## src/rtl/handshake_tx_sequencer.sv

```systemverilog
// ---------------------------------------------------------------------------
// handshake_tx_sequencer
//
// Transmitter-side front end for the clock-domain-crossing handshaker.
// A producer in the T_Clock domain pushes words into a small FIFO. The
// sequencer sends those words to the handshaker one at a time. Each word is
// sent as a single-cycle HS_Start pulse while HS_Data is held stable. A new
// start is only issued after the handshaker has dropped HS_Busy.
//
// Optional feature (macro HSTX_TIMEOUT_EN):
//   With the macro defined, a busy watchdog runs in WAIT_DONE. When HS_Busy
//   stays high for TIMEOUT cycles, the sticky Timeout flag sets and the FSM
//   returns to IDLE. The word that was in flight is treated as lost.
//   With the macro undefined, the Timeout port does not exist and WAIT_DONE
//   waits indefinitely.
//
// Ports:
//   T_Clock   in   transmitter-domain clock
//   T_Reset   in   asynchronous reset, active-low
//   In_Data   in   word to enqueue
//   In_Write  in   enqueue strobe, one word per cycle
//   In_Full   out  FIFO full (decoded from Count)
//   Count     out  words queued, excluding the word in flight
//   Clear     in   synchronous flush of the queue and the sticky flags
//   Overflow  out  sticky: a write was dropped because the FIFO was full
//   Idle      out  queue empty, FSM in IDLE and HS_Busy low
//   HS_Data   out  to handshaker T_Data
//   HS_Start  out  to handshaker T_Start, one cycle wide
//   HS_Busy   in   from handshaker T_Busy
//   Timeout   out  sticky busy-timeout flag (HSTX_TIMEOUT_EN only)
// ---------------------------------------------------------------------------
module handshake_tx_sequencer #(
    parameter int WID_DATA = 8,
    parameter int DEPTH    = 4,
    parameter int WID_CNT  = 3,
    parameter int TIMEOUT  = 1023
) (
    input  logic                T_Clock,
    input  logic                T_Reset,
    input  logic [WID_DATA-1:0] In_Data,
    input  logic                In_Write,
    output logic                In_Full,
    output logic [WID_CNT-1:0]  Count,
    input  logic                Clear,
    output logic                Overflow,
    output logic                Idle,
    output logic [WID_DATA-1:0] HS_Data,
    output logic                HS_Start,
    input  logic                HS_Busy
`ifdef HSTX_TIMEOUT_EN
    ,
    output logic                Timeout
`endif
);

    localparam int WID_PTR = (DEPTH > 1) ? $clog2(DEPTH) : 1;
    localparam logic [WID_CNT-1:0] CNT_FULL = WID_CNT'(DEPTH);

    typedef enum logic [1:0] {
        IDLE      = 2'd0,
        START     = 2'd1,
        WAIT_DONE = 2'd2
    } state_t;

    state_t               state_q;
    state_t               state_d;
    logic [WID_PTR-1:0]   wr_ptr;
    logic [WID_PTR-1:0]   rd_ptr;
    logic [WID_DATA-1:0]  mem [DEPTH];
    logic                 push;
    logic                 drop;
    logic                 pop;

`ifdef HSTX_TIMEOUT_EN
    localparam int WID_CNT_TO = $clog2(TIMEOUT + 1);
    // When this count is reached with HS_Busy still high, the current cycle
    // is the TIMEOUT-th busy cycle.
    localparam logic [WID_CNT_TO-1:0] TO_LAST = WID_CNT_TO'(TIMEOUT - 1);

    logic [WID_CNT_TO-1:0] to_cnt;
    logic                  to_fire;
`endif

    // Fullness is judged on the registered Count. A write is therefore
    // dropped even in a cycle where a pop frees a slot. Clear has priority
    // over any concurrent write.
    assign push = In_Write && !Clear && (Count != CNT_FULL);
    assign drop = In_Write && !Clear && (Count == CNT_FULL);

    assign In_Full = (Count == CNT_FULL);
    assign Idle    = (Count == '0) && (state_q == IDLE) && !HS_Busy;

    always_comb begin
        state_d = state_q;
        pop     = 1'b0;
`ifdef HSTX_TIMEOUT_EN
        to_fire = 1'b0;
`endif
        case (state_q)
            IDLE: begin
                if ((Count != '0) && !HS_Busy && !Clear) begin
                    state_d = START;
                    pop     = 1'b1;
                end
            end
            // The handshaker samples HS_Start this cycle and raises busy on
            // the same edge, so there is nothing to wait for here.
            START: state_d = WAIT_DONE;
            WAIT_DONE: begin
                if (!HS_Busy) begin
                    state_d = IDLE;
                end
`ifdef HSTX_TIMEOUT_EN
                else if (to_cnt == TO_LAST) begin
                    state_d = IDLE;
                    to_fire = 1'b1;
                end
`endif
            end
            default: state_d = IDLE;
        endcase
    end

    // Queue storage is plain data and needs no reset.
    always_ff @(posedge T_Clock) begin
        if (push) begin
            mem[wr_ptr] <= In_Data;
        end
    end

    always_ff @(posedge T_Clock or negedge T_Reset) begin
        if (!T_Reset) begin
            state_q  <= IDLE;
            wr_ptr   <= '0;
            rd_ptr   <= '0;
            Count    <= '0;
            HS_Start <= 1'b0;
            HS_Data  <= '0;
            Overflow <= 1'b0;
        end else begin
            state_q  <= state_d;
            HS_Start <= pop;
            // HS_Data only changes on a pop. It therefore holds the last
            // word sent through HS_Start and the whole busy period.
            if (pop) begin
                HS_Data <= mem[rd_ptr];
            end
            // Clear flushes the queue only. A transfer already handed to
            // the handshaker runs to completion.
            if (Clear) begin
                wr_ptr   <= '0;
                rd_ptr   <= '0;
                Count    <= '0;
                Overflow <= 1'b0;
            end else begin
                if (push) begin
                    wr_ptr <= wr_ptr + WID_PTR'(1);
                end
                if (pop) begin
                    rd_ptr <= rd_ptr + WID_PTR'(1);
                end
                if (push && !pop) begin
                    Count <= Count + WID_CNT'(1);
                end else if (pop && !push) begin
                    Count <= Count - WID_CNT'(1);
                end
                if (drop) begin
                    Overflow <= 1'b1;
                end
            end
        end
    end

`ifdef HSTX_TIMEOUT_EN
    // WAIT_DONE can only be entered from START, so clearing the counter in
    // START clears it on every entry.
    always_ff @(posedge T_Clock or negedge T_Reset) begin
        if (!T_Reset) begin
            to_cnt  <= '0;
            Timeout <= 1'b0;
        end else begin
            if (state_q == START) begin
                to_cnt <= '0;
            end else if ((state_q == WAIT_DONE) && HS_Busy) begin
                to_cnt <= to_cnt + WID_CNT_TO'(1);
            end
            if (Clear) begin
                Timeout <= 1'b0;
            end else if (to_fire) begin
                Timeout <= 1'b1;
            end
        end
    end
`endif

endmodule

```

## config.mk

```make
export PLATFORM = ihp-sg13g2
export DESIGN_NAME = handshake_tx_sequencer
export DESIGN_NICKNAME = d
export VERILOG_FILES = /design/src/rtl/handshake_tx_sequencer.sv
export SDC_FILE = /design/constraint.sdc
export NUM_CORES = 1
export LEC_CHECK = 0
export BUFFER_PORTS_ARGS = -buffer_cell sg13g2_buf_4
export CORE_AREA = 20 20 111 114
export CTS_CLUSTER_DIAMETER = 150
export DETAILED_ROUTE_END_ITERATION = 6
export DIE_AREA = 0 0 131 134
export GPL_TIMING_DRIVEN = 0
export PLACE_DENSITY_LB_ADDON = 0.05
export SKIP_LAST_GASP = 1
export SYNTH_ARGS = -nofsm -noshare
export SYNTH_HDL_FRONTEND = slang
export SYNTH_SLANG_ARGS = --single-unit
```

## constraint.sdc

```tcl
create_clock -name T_Clock -period 1.2 [get_ports T_Clock]
set_input_delay 0.06 -clock T_Clock [delete_from_list [all_inputs] [get_ports T_Clock]]
set_output_delay 0.06 -clock T_Clock [all_outputs]
set_load 0.05 [all_outputs]
```

==> qor.txt, run 1 <==
Outcome - finished, final reports clean
Final HPWL DP - 5130 um
Post-Syn Area - 4120 um2
DRC - 0
Metal3 routed WL - 2940 um
Worst hold path class - in2reg
Ant diodes - 0
CP max FO - 8
Vias in the first global route - 1596
Final critical-path share of the clock period - 0.949
Synth Warn # - 1
Peak VDD IR - 4650 uV
# rows - 24
Syn avg cell area - 26.0 um2
Largest net degree at the start of global routing - 9
CP Class - reg2reg
Req. time, crit path - 1310 ps
DR iter-0 viols - 101
GRT Util Overall - 0.0581
I/O pin total - 28
Most common cell after layout, fill and taps aside - dfrbpq_1
Max-fanout violation count - 0
Final hold vios - 0
Area Overhead vs Synth - 24.6%
Max cap viols - 0
CTS root buffer - buf_4
Highest routed layer - Metal4
CTS clock-pin slew for the worst setup and hold paths - 50 ps
Post-route ant nets - 0
CTS tree - done
Setup crit start kind - flop
Synth Instances - 158
Nets@finish - 258
CTS Buf Count - 9
Hold Slack - 26.4 ps
Clock latency at the later pin of the worst-skew pair - 230 ps
Post-Route WL - 6980 um
Clock skew - 5.19 ps
Initial antenna violation count - 0
Clk buf depth - 2
Core area - 8230 um2
Pre-CTS setup slack - -258 ps
Footprint of the multi-input gates - 1530 um2
DR WL Metal4 - 152 um
Share of layout cells above drive strength 1 - 0.216
Port-buffer cells - 27
Util after Layout - 0.623
Synth top area share - 0.607
Filler cell count - 398
Vias per Instance - 5.78
Pins over their slew limit - 0
Die Area - 17600 um2
Most frequent cells in the layout - 48 x dfrbpq_1, 41 x mux2_1, 40 x buf_4
Final Setup Violations - 0
Tapcells - 0
Synth top area cells - dfrbpq_1 61%, mux2_1 18%, mux4_1 7.4%
Minimum clock period - 1140 ps
Leakage - 228 nW
RD Place Congestion - 0.478
Grt ovf - 0
Setup Total Neg Slack - 0 ps
Worst slew margin - 0.880
Die Y - 134 um
Clk sinks - 51
Seq/Total Area, Yosys - 0.607
Worst-margin pin slew - 300 ps
H-tree Lvls - 3
Main flop type after synthesis - dfrbpq_1
Worst setup EP type - flop
#FFs+latches synth - 51
Unrepaired setup endpoints after global routing - false
Via count - 1445
Post-route setup slack - 61.3 ps
DR WL/cell - 27.9 um
Die X-Extent - 131 um
First-pass GRT wire length - 11100 um
Register Area - 2500 um2
Fmax - 0.878 GHz
Arr. time, crit path - 1250 ps
Starting Density - 0.500
P per Cell Area - 934 nW/um2
Post-synth cell types - 26
First-pass DRT Iterations - 4
Metal2 WL - 3890 um
Yosys top cell by area - dfrbpq_1
## synthesized netlist by cell type (3+ instances only)
| cell type | instances |
|---|---|
| xnor2_1 | 3 |
| inv_1 | 3 |
| and2_1 | 3 |
| nand2_1 | 3 |
| nand3_1 | 3 |
| o21ai_1 | 5 |
| buf_1 | 6 |
| mux2_1 | 41 |
| a21oi_1 | 7 |
| mux4_1 | 8 |
| nand2b_1 | 3 |
| dfrbpq_1 | 51 |
| nor2_1 | 5 |
## logic make-up after synthesis
group	count (synthesis)	share of synthesized area
flops	51	0.607
mux	49	0.255
simple gates	28	0.0683
compound gates	14	0.0322
buf+inv	11	0.0216
xor+xnor	4	0.0141
other cells	1	0.00176
## path summary, 6_finish.rpt
kind / startpoint / endpoint / slack (ps) / depth (start not counted)
max: state_q[1] / HS_Data[7] / 60 / 6
min: In_Write / Overflow / 30 / 3
max reg2reg: state_q[1] / HS_Data[7] / 60 / 6
min reg2reg: Count[2] / Count[2] / 280 / 1
max in group asynchronous: T_Reset / HS_Data[1] / 250 / 4
min in group asynchronous: T_Reset / HS_Start / 380 / 2
## state kept, by name, summed over array words and instances (netlist names)
name / count
Count: 3
HS_Data: 8
HS_Start: 1
Overflow: 1
mem: 32
rd_ptr: 2
state_q: 2
wr_ptr: 2
## timing repair
| action | CTS | global route |
|---|---|---|
| endpoints found under the hold margin | 0 | 1 |
| setup endpoints to repair | 23 | 30 |
| gates resized for setup | 6 | 2 |
| pin swaps | 2 | 2 |
| hold buffers | 0 | 1 |
| setup buffers | 5 | 6 |
## final cells by class
cell class                      instances  area share
Buffer                                  6      0.0131
Clock inverter                          5     0.00531
Inverter                                3     0.00318
Clock buffer                           11      0.0283
Timing Repair Buffer                   47       0.117
Tie cell                               32      0.0453
Multi-Input combinational cell         95       0.299
Sequential cell                        51       0.488
## power breakdown
part,switching (W),internal (W),total (W)
Clock,0.000377,0.000308,0.000685
Sequential,0.000169,0.00291,0.00308
Combinational,0.000478,0.000542,0.00102
Total,0.00102,0.00376,0.00479
## metal layers
metal | global-route usage | vias to the layer above
Metal1 | - | 768
Metal2 | 0.156 | 656
Metal3 | 0.0861 | 21
Metal4 | 0 | 0
Metal5 | 0 | -
## worst max-delay path: stages, from the launching register on
cell and delay [ps]:
dfrbpq_1 220, nor3_2 110, and2_2 150, nor2b_1 120, buf_4 120, buf_4 130
mux2_1 170
## stage by stage
step           power [W]  instances  area, um2
6_report         0.00479        250       5130
4_1_cts          0.00482        245       5050
3_3_place_gp     0.00407        216       4760
5_1_grt          0.00497        250       5130
2_1_floorplan    0.00376        189       4360
3_5_place_dp     0.00412        224       4810
Power figures use the tool's default switching activity.
==> run 2: changes to the inputs <==
ABC_AREA = 1   (was not set)
CORE_AREA = 20 20 114 117   (was 20 20 111 114)
DIE_AREA = 0 0 134 137   (was 0 0 131 134)
SETUP_SLACK_MARGIN = 0.02   (was not set)
==> qor.txt, run 2 <==
Nets@finish - 375 (was 258)
CP max FO - 8 (unchanged)
Vias in the first global route - 2005 (was 1596)
Final Setup Violations - 0 (unchanged)
CP Class - in2reg (was reg2reg)
Reg2reg setup slack - 90 ps (was 60 ps)
Yosys top cell by area - dfrbpq_1 (unchanged)
Post-synth cell types - 22 (was 26)
Metal3 usage - 0.0952 (was 0.0861)
CP top delay family - buffers and inverters (was simple AND/OR/NAND/NOR gates)
Via count - 1905 (was 1445)
Worst slew margin - 0.906 (was 0.880)
GRT Util Overall - 0.0588 (was 0.0581)
Worst reg2reg endpoint - mem[1][4] (was HS_Data[7])
Placed cell area - 5110 um2 (was 4810 um2)
CTS Buf Count - 9 (unchanged)
Max cap viols - 0 (unchanged)
Pre-CTS setup slack - -135 ps (was -258 ps)
First-pass GRT wire length - 12000 um (was 11100 um)
Tapcells - 0 (unchanged)
Grt ovf - 0 (unchanged)
Port-buffer cells - 27 (unchanged)
CTS tree - done (unchanged)
Final critical-path share of the clock period - 0.937 (was 0.949)
Starting Density - 0.519 (was 0.500)
Worst R2R Path Depth - 10 (was 6)
Most frequent cell after synthesis - o21ai_1 (was dfrbpq_1)
Max-fanout violation count - 0 (unchanged)
CTS clock-pin slew for the worst setup and hold paths - 50 ps (about the same)
Metal2 Usage GRT - 0.143 (was 0.156)
Minimum clock period - 1120 ps (was 1140 ps)
Slowest Stage Delay on Critical Path - 360 ps (was 220 ps)
Syn avg cell area - 16.8 um2 (was 26.0 um2)
Fmax - 0.890 GHz (was 0.878 GHz)
Hold Path End - Overflow (unchanged)
Outcome - finished, final reports clean (unchanged)
Clk sinks - 51 (unchanged)
Area Overhead vs Synth - 25.5% (was 24.6%)
Max FFs per register - 32 (unchanged)
Worst path cell trace - dlygate4sd3_1 -> buf_4 -> nand2b_2 -> nor2_2 -> nand2_1 -> buf_2 -> buf_2 -> mux2_1 (was nor3_2 -> and2_2 -> nor2b_1 -> buf_4 -> buf_4 -> mux2_1)
Initial antenna violation count - 0 (unchanged)
Share of layout cells above drive strength 1 - 0.214 (was 0.216)
Seq/Total Area, Yosys - 0.567 (was 0.607)
Post-Syn Area - 4410 um2 (was 4120 um2)
Reg with most FFs - mem (unchanged)
Filler cell count - 450 (was 398)
DR iter-0 viols - 109 (was 101)
Unrepaired setup endpoints after global routing - true (was false)
Worst hold path class - in2reg (unchanged)
# rows - 24 (unchanged)
Most frequent CP cell - buf_2 (was buf_4)
Synth top area share - 0.567 (was 0.607)
Clock skew - 4.21 ps (was 5.19 ps)
RD Place Congestion - 0.479 (was 0.478)
Synth top cells by count - 62 x o21ai_1, 51 x dfrbpq_1, 42 x nand2_1 (was 51 x dfrbpq_1, 41 x mux2_1, 8 x mux4_1)
H-tree Lvls - 3 (unchanged)
#FFs+latches synth - 51 (unchanged)
DR WL/cell - 20.6 um (was 27.9 um)
Ant diodes - 0 (unchanged)
P per Cell Area - 1080 nW/um2 (was 934 nW/um2)
Pins over their slew limit - 0 (unchanged)
Most frequent cells in the layout - 62 x o21ai_1, 48 x dfrbpq_1, 43 x buf_4 (was 48 x dfrbpq_1, 41 x mux2_1, 40 x buf_4)
Synth Instances - 262 (was 158)
Design Area, Final - 5530 um2 (was 5130 um2)
Peak VDD IR - 15000 uV (was 4650 uV)
Req. time, crit path - 1310 ps (about the same)
Grt Metal4 use - 0.00250 (was 0)
Worst r2r src - Count[0] (was state_q[1])
Top Registers - mem (32), HS_Data (8), Count (3) (unchanged)
Die X-Extent - 134 um (was 131 um)
Arr. time, crit path - 1240 ps (was 1250 ps)
Synth top area cells - dfrbpq_1 57%, o21ai_1 13%, nand2_1 6.9% (was dfrbpq_1 61%, mux2_1 18%, mux4_1 7.4%)
I/O pin total - 28 (unchanged)
Metal3 routed WL - 3370 um (was 2940 um)
GR peak layer - Metal2 (unchanged)
Final HPWL DP - 5720 um (was 5130 um)
Die Area - 18400 um2 (was 17600 um2)
First-pass DRT Iterations - 4 (unchanged)
Most common cell after layout, fill and taps aside - o21ai_1 (was dfrbpq_1)
Cell Count, Final, Fillers Out - 365 (was 250)
Hold depth - 3 (unchanged)
Vias per Instance - 5.22 (was 5.78)
Post-route setup slack - 76.0 ps (was 61.3 ps)
Largest net degree at the start of global routing - 9 (unchanged)
Final hold vios - 0 (unchanged)
Worst setup EP type - flop (unchanged)
Setup crit start kind - input port (was flop)
Leakage - 216 nW (was 228 nW)
Hold path start - In_Write (unchanged)
Main flop type after synthesis - dfrbpq_1 (unchanged)
Clock latency at the later pin of the worst-skew pair - 230 ps (about the same)
DRC - 0 (unchanged)
Worst-margin pin slew - 236 ps (was 300 ps)
Metal2 WL - 4010 um (was 3890 um)
Post-route ant nets - 0 (unchanged)
Core area - 8490 um2 (was 8230 um2)
Post-Route WL - 7530 um (was 6980 um)
Worst Path Buf+Inv - 4 (was 2)
Die Y - 137 um (was 134 um)
DR WL Metal4 - 153 um (was 152 um)
Slowest CP cell - dlygate4sd3_1 (was dfrbpq_1)
CTS root buffer - buf_4 (unchanged)
Clk buf depth - 2 (unchanged)
Placed Cells - 332 (was 224)
Synth Warn # - 1 (unchanged)
## run 2: per-stage QoR
| step | power [W] | setup TNS [ps] | hold slack, ps | utilization |
|---|---|---|---|---|
| 3_3_place_gp | 0.00518 | 0 | 219 | 0.591 |
| 4_1_cts | 0.00593 | -30.8 | 3.88 | 0.633 |
| 2_1_floorplan | 0.00468 | 0 | 116 | - |
| 6_report | 0.00598 | 0 | 35.8 | 0.651 |
| 3_5_place_dp | 0.00524 | -2540 | 222 | 0.602 |
| 5_1_grt | 0.00630 | -11.9 | 18.0 | 0.651 |
## run 2: cell type report
class                           count  area, um2  share of cell area
Buffer                             11        216              0.0390
Clock buffer                        9        131              0.0236
Clock inverter                      5       27.2             0.00492
Inverter                           33        191              0.0344
Multi-Input combinational cell    166       1530               0.276
Sequential cell                    51       2500               0.453
Tie cell                           32        232              0.0420
Timing Repair Buffer               58        704               0.127
## run 2: report_power, final
part	switching (W)	internal (W)	total (W)
combinational	0.00105	0.000774	0.00183
clock	0.000359	0.000289	0.000648
sequential	0.000236	0.00327	0.00350
total	0.00165	0.00433	0.00598
## run 2: worst max-delay path by stage
stage,end,cells past startpoint,slack (ps),start
3_5_place_dp,HS_Data[7],9,-130,rd_ptr[0]
2_1_floorplan,mem[1][0],8,50,Count[0]
5_1_grt,Count[1],11,-8,Count[0]
3_3_place_gp,mem[2][3],8,80,Count[0]
4_1_cts,Count[2],13,-20,Count[1]
6_report,HS_Data[7],8,80,HS_Busy
## run 2: metal layers
layer,vias up,share of wire
Metal1,1068,-
Metal2,801,0.53
Metal3,36,0.45
Metal4,0,0.020
Metal5,-,0
## run 2: kinds of logic (layout without fill, tap and decap cells)
kind of cell / Yosys count / count (layout) / synth area share
compound gates: 74 / 74 / 0.152
xor+xnor: 1 / 1 / 0.00329
other cells: 1 / 32 / 0.00165
buf+inv: 44 / 116 / 0.0861
flops: 51 / 51 / 0.567
mux: 8 / 8 / 0.0329
simple gates: 83 / 83 / 0.157
## run 2: what timing repair did
action / in CTS / in global routing
setup buffers: 9 / 9
pin swaps: 2 / 5
endpoints found under the hold margin: 3 / 1
hold buffers: 1 / 1
setup endpoints to repair: 31 / 33
gates cloned: 0 / 0
resized for setup: 9 / 14
## run 2: tightest hold or removal path, delay by kind of cell
family	cells	cell delay (ps)
AO/OA/AOI/OAI	1	80
AND/OR/NAND/NOR	1	30
buffers and inverters	1	70
==> run 3: changes to the inputs <==
REMOVE_ABC_BUFFERS = 1   (was not set)
==> qor.txt, run 3 (synthesis results as in run 2) <==
First-pass GRT wire length - 11700 um (was 12000 um)
Most common cell after layout, fill and taps aside - o21ai_1 (unchanged)
Worst-margin pin slew - 246 ps (was 236 ps)
CTS root buffer - buf_4 (unchanged)
Footprint of the multi-input gates - 1520 um2 (was 1530 um2)
Die Area - 18400 um2 (unchanged)
Fmax - 0.874 GHz (was 0.890 GHz)
RD Place Congestion - 0.472 (was 0.479)
P per Cell Area - 1110 nW/um2 (was 1080 nW/um2)
Final Setup Violations - 0 (unchanged)
First-pass DRT Iterations - 4 (unchanged)
Worst setup EP type - flop (unchanged)
Post-route ant nets - 0 (unchanged)
Register Area - 2500 um2 (unchanged)
Clk buf depth - 2 (unchanged)
I/O pin total - 28 (unchanged)
DR WL/cell - 20.8 um (was 20.6 um)
Worst hold path class - in2reg (unchanged)
H-tree Lvls - 3 (unchanged)
Ant diodes - 0 (unchanged)
Minimum clock period - 1140 ps (was 1120 ps)
Arr. time, crit path - 1240 ps (about the same)
Req. time, crit path - 1300 ps (was 1310 ps)
CTS Buf Count - 9 (unchanged)
DRC - 0 (unchanged)
Placed cell area - 4970 um2 (was 5110 um2)
Tapcells - 0 (unchanged)
Outcome - finished, final reports clean (unchanged)
Filler cell count - 465 (was 450)
CP Class - in2reg (unchanged)
Die X-Extent - 134 um (unchanged)
CTS clock-pin slew for the worst setup and hold paths - 50 ps (about the same)
Leakage - 224 nW (was 216 nW)
Area Overhead vs Synth - 20.2% (was 25.5%)
Setup Total Neg Slack - 0 ps (unchanged)
Clock latency at the later pin of the worst-skew pair - 230 ps (about the same)
Pins over their slew limit - 0 (unchanged)
Setup crit start kind - input port (unchanged)
Vias per Instance - 5.38 (was 5.22)
DR iter-0 viols - 98 (was 109)
Initial antenna violation count - 0 (unchanged)
Clock skew - 7.27 ps (was 4.21 ps)
Clk sinks - 51 (unchanged)
Grt ovf - 0 (unchanged)
Final HPWL DP - 5590 um (was 5720 um)
Final critical-path share of the clock period - 0.953 (was 0.937)
Vias in the first global route - 1956 (was 2005)
Final hold vios - 0 (unchanged)
Starting Density - 0.519 (unchanged)
Die Y - 137 um (unchanged)
Share of layout cells above drive strength 1 - 0.205 (was 0.214)
Via count - 1894 (was 1905)
Most frequent cells in the layout - 62 x o21ai_1, 48 x dfrbpq_1, 42 x nand2_1 (was 62 x o21ai_1, 48 x dfrbpq_1, 43 x buf_4)
Peak VDD IR - 6610 uV (was 15000 uV)
Largest net degree at the start of global routing - 9 (unchanged)
Port-buffer cells - 27 (unchanged)
GRT Util Overall - 0.0572 (was 0.0588)
Max FFs per register - 32 (unchanged)
CP max FO - 6 (was 8)
Nets@finish - 362 (was 375)
Max cap viols - 0 (unchanged)
Core area - 8490 um2 (unchanged)
Post-Route WL - 7320 um (was 7530 um)
Max-fanout violation count - 0 (unchanged)
Worst slew margin - 0.902 (was 0.906)
CTS tree - done (unchanged)
Design Area, Final - 5300 um2 (was 5530 um2)
Reg with most FFs - mem (unchanged)
Top Registers - mem (32), HS_Data (8), Count (3) (unchanged)
# rows - 24 (unchanged)
-- run 3: cell types whose count changed in the layout (fill, tap and decap cells not counted), sizes merged --
cell         previous run  this run
buf                    76        64
dlygate4sd3             2         1
-- run 3: worst max-delay path: stages --
cell and delay (ps):
dlygate4sd3_1 360, buf_4 100, inv_2 40, nor2b_2 160
nand3_1 180, buf_8 130, buf_2 110, o21ai_1 100
-- run 3: routing by layer --
layer / wire length, um / track usage / vias to the layer above
Metal1: - / - / 1039
Metal4: 90 / 0.00125 / 0
Metal5: 0 / 0 / -
Metal3: 3330 / 0.0933 / 22
Metal2: 3900 / 0.139 / 833
-- run 3: path summary, 6_finish.rpt --
check	start	to	slack [ps]	depth (start not counted)
worst max-delay path	Clear	mem[1][7]	60	8
worst min-delay path	In_Write	Overflow	20	3
worst max register to register	Count[0]	mem[1][7]	60	8
worst min register to register	mem[2][3]	mem[2][3]	290	2
max in group asynchronous	T_Reset	HS_Data[6]	680	3
min in group asynchronous	T_Reset	Overflow	200	2
-- run 3: where the power goes --
group          switching [W]  internal [W]
clock               0.000369      0.000289
combinational        0.00101      0.000704
sequential          0.000251       0.00327
total                0.00163       0.00426
-- run 3: final cells by class --
cell class / instances / area share
Inverter: 33 / 0.0356
Clock buffer: 9 / 0.0247
Clock inverter: 5 / 0.00514
Sequential cell: 51 / 0.473
Timing Repair Buffer: 56 / 0.131
Tie cell: 32 / 0.0439
Multi-Input combinational cell: 166 / 0.287
-- run 3: repair_timing --
item	CTS	global route
hold buffers	1	0
pin swaps	2	3
hold endpoints to repair	3	0
endpoints found under the setup margin	28	26
resized for setup	13	14
setup buffers	2	7
-- run 3: per-stage QoR --
step | hold slack [ps] | power, W | std cells | setup slack (ps) | utilization
CTS | 16.8 | 0.00587 | 345 | 23.4 | 0.611
detailed placement | 226 | 0.00520 | 328 | -168 | 0.585
finish | 21.7 | 0.00589 | 352 | 56.2 | 0.624
global placement | 221 | 0.00511 | 309 | -337 | 0.569
floorplan | 116 | 0.00463 | 282 | -149 | -
global route | 10.9 | 0.00620 | 352 | -23.8 | 0.624
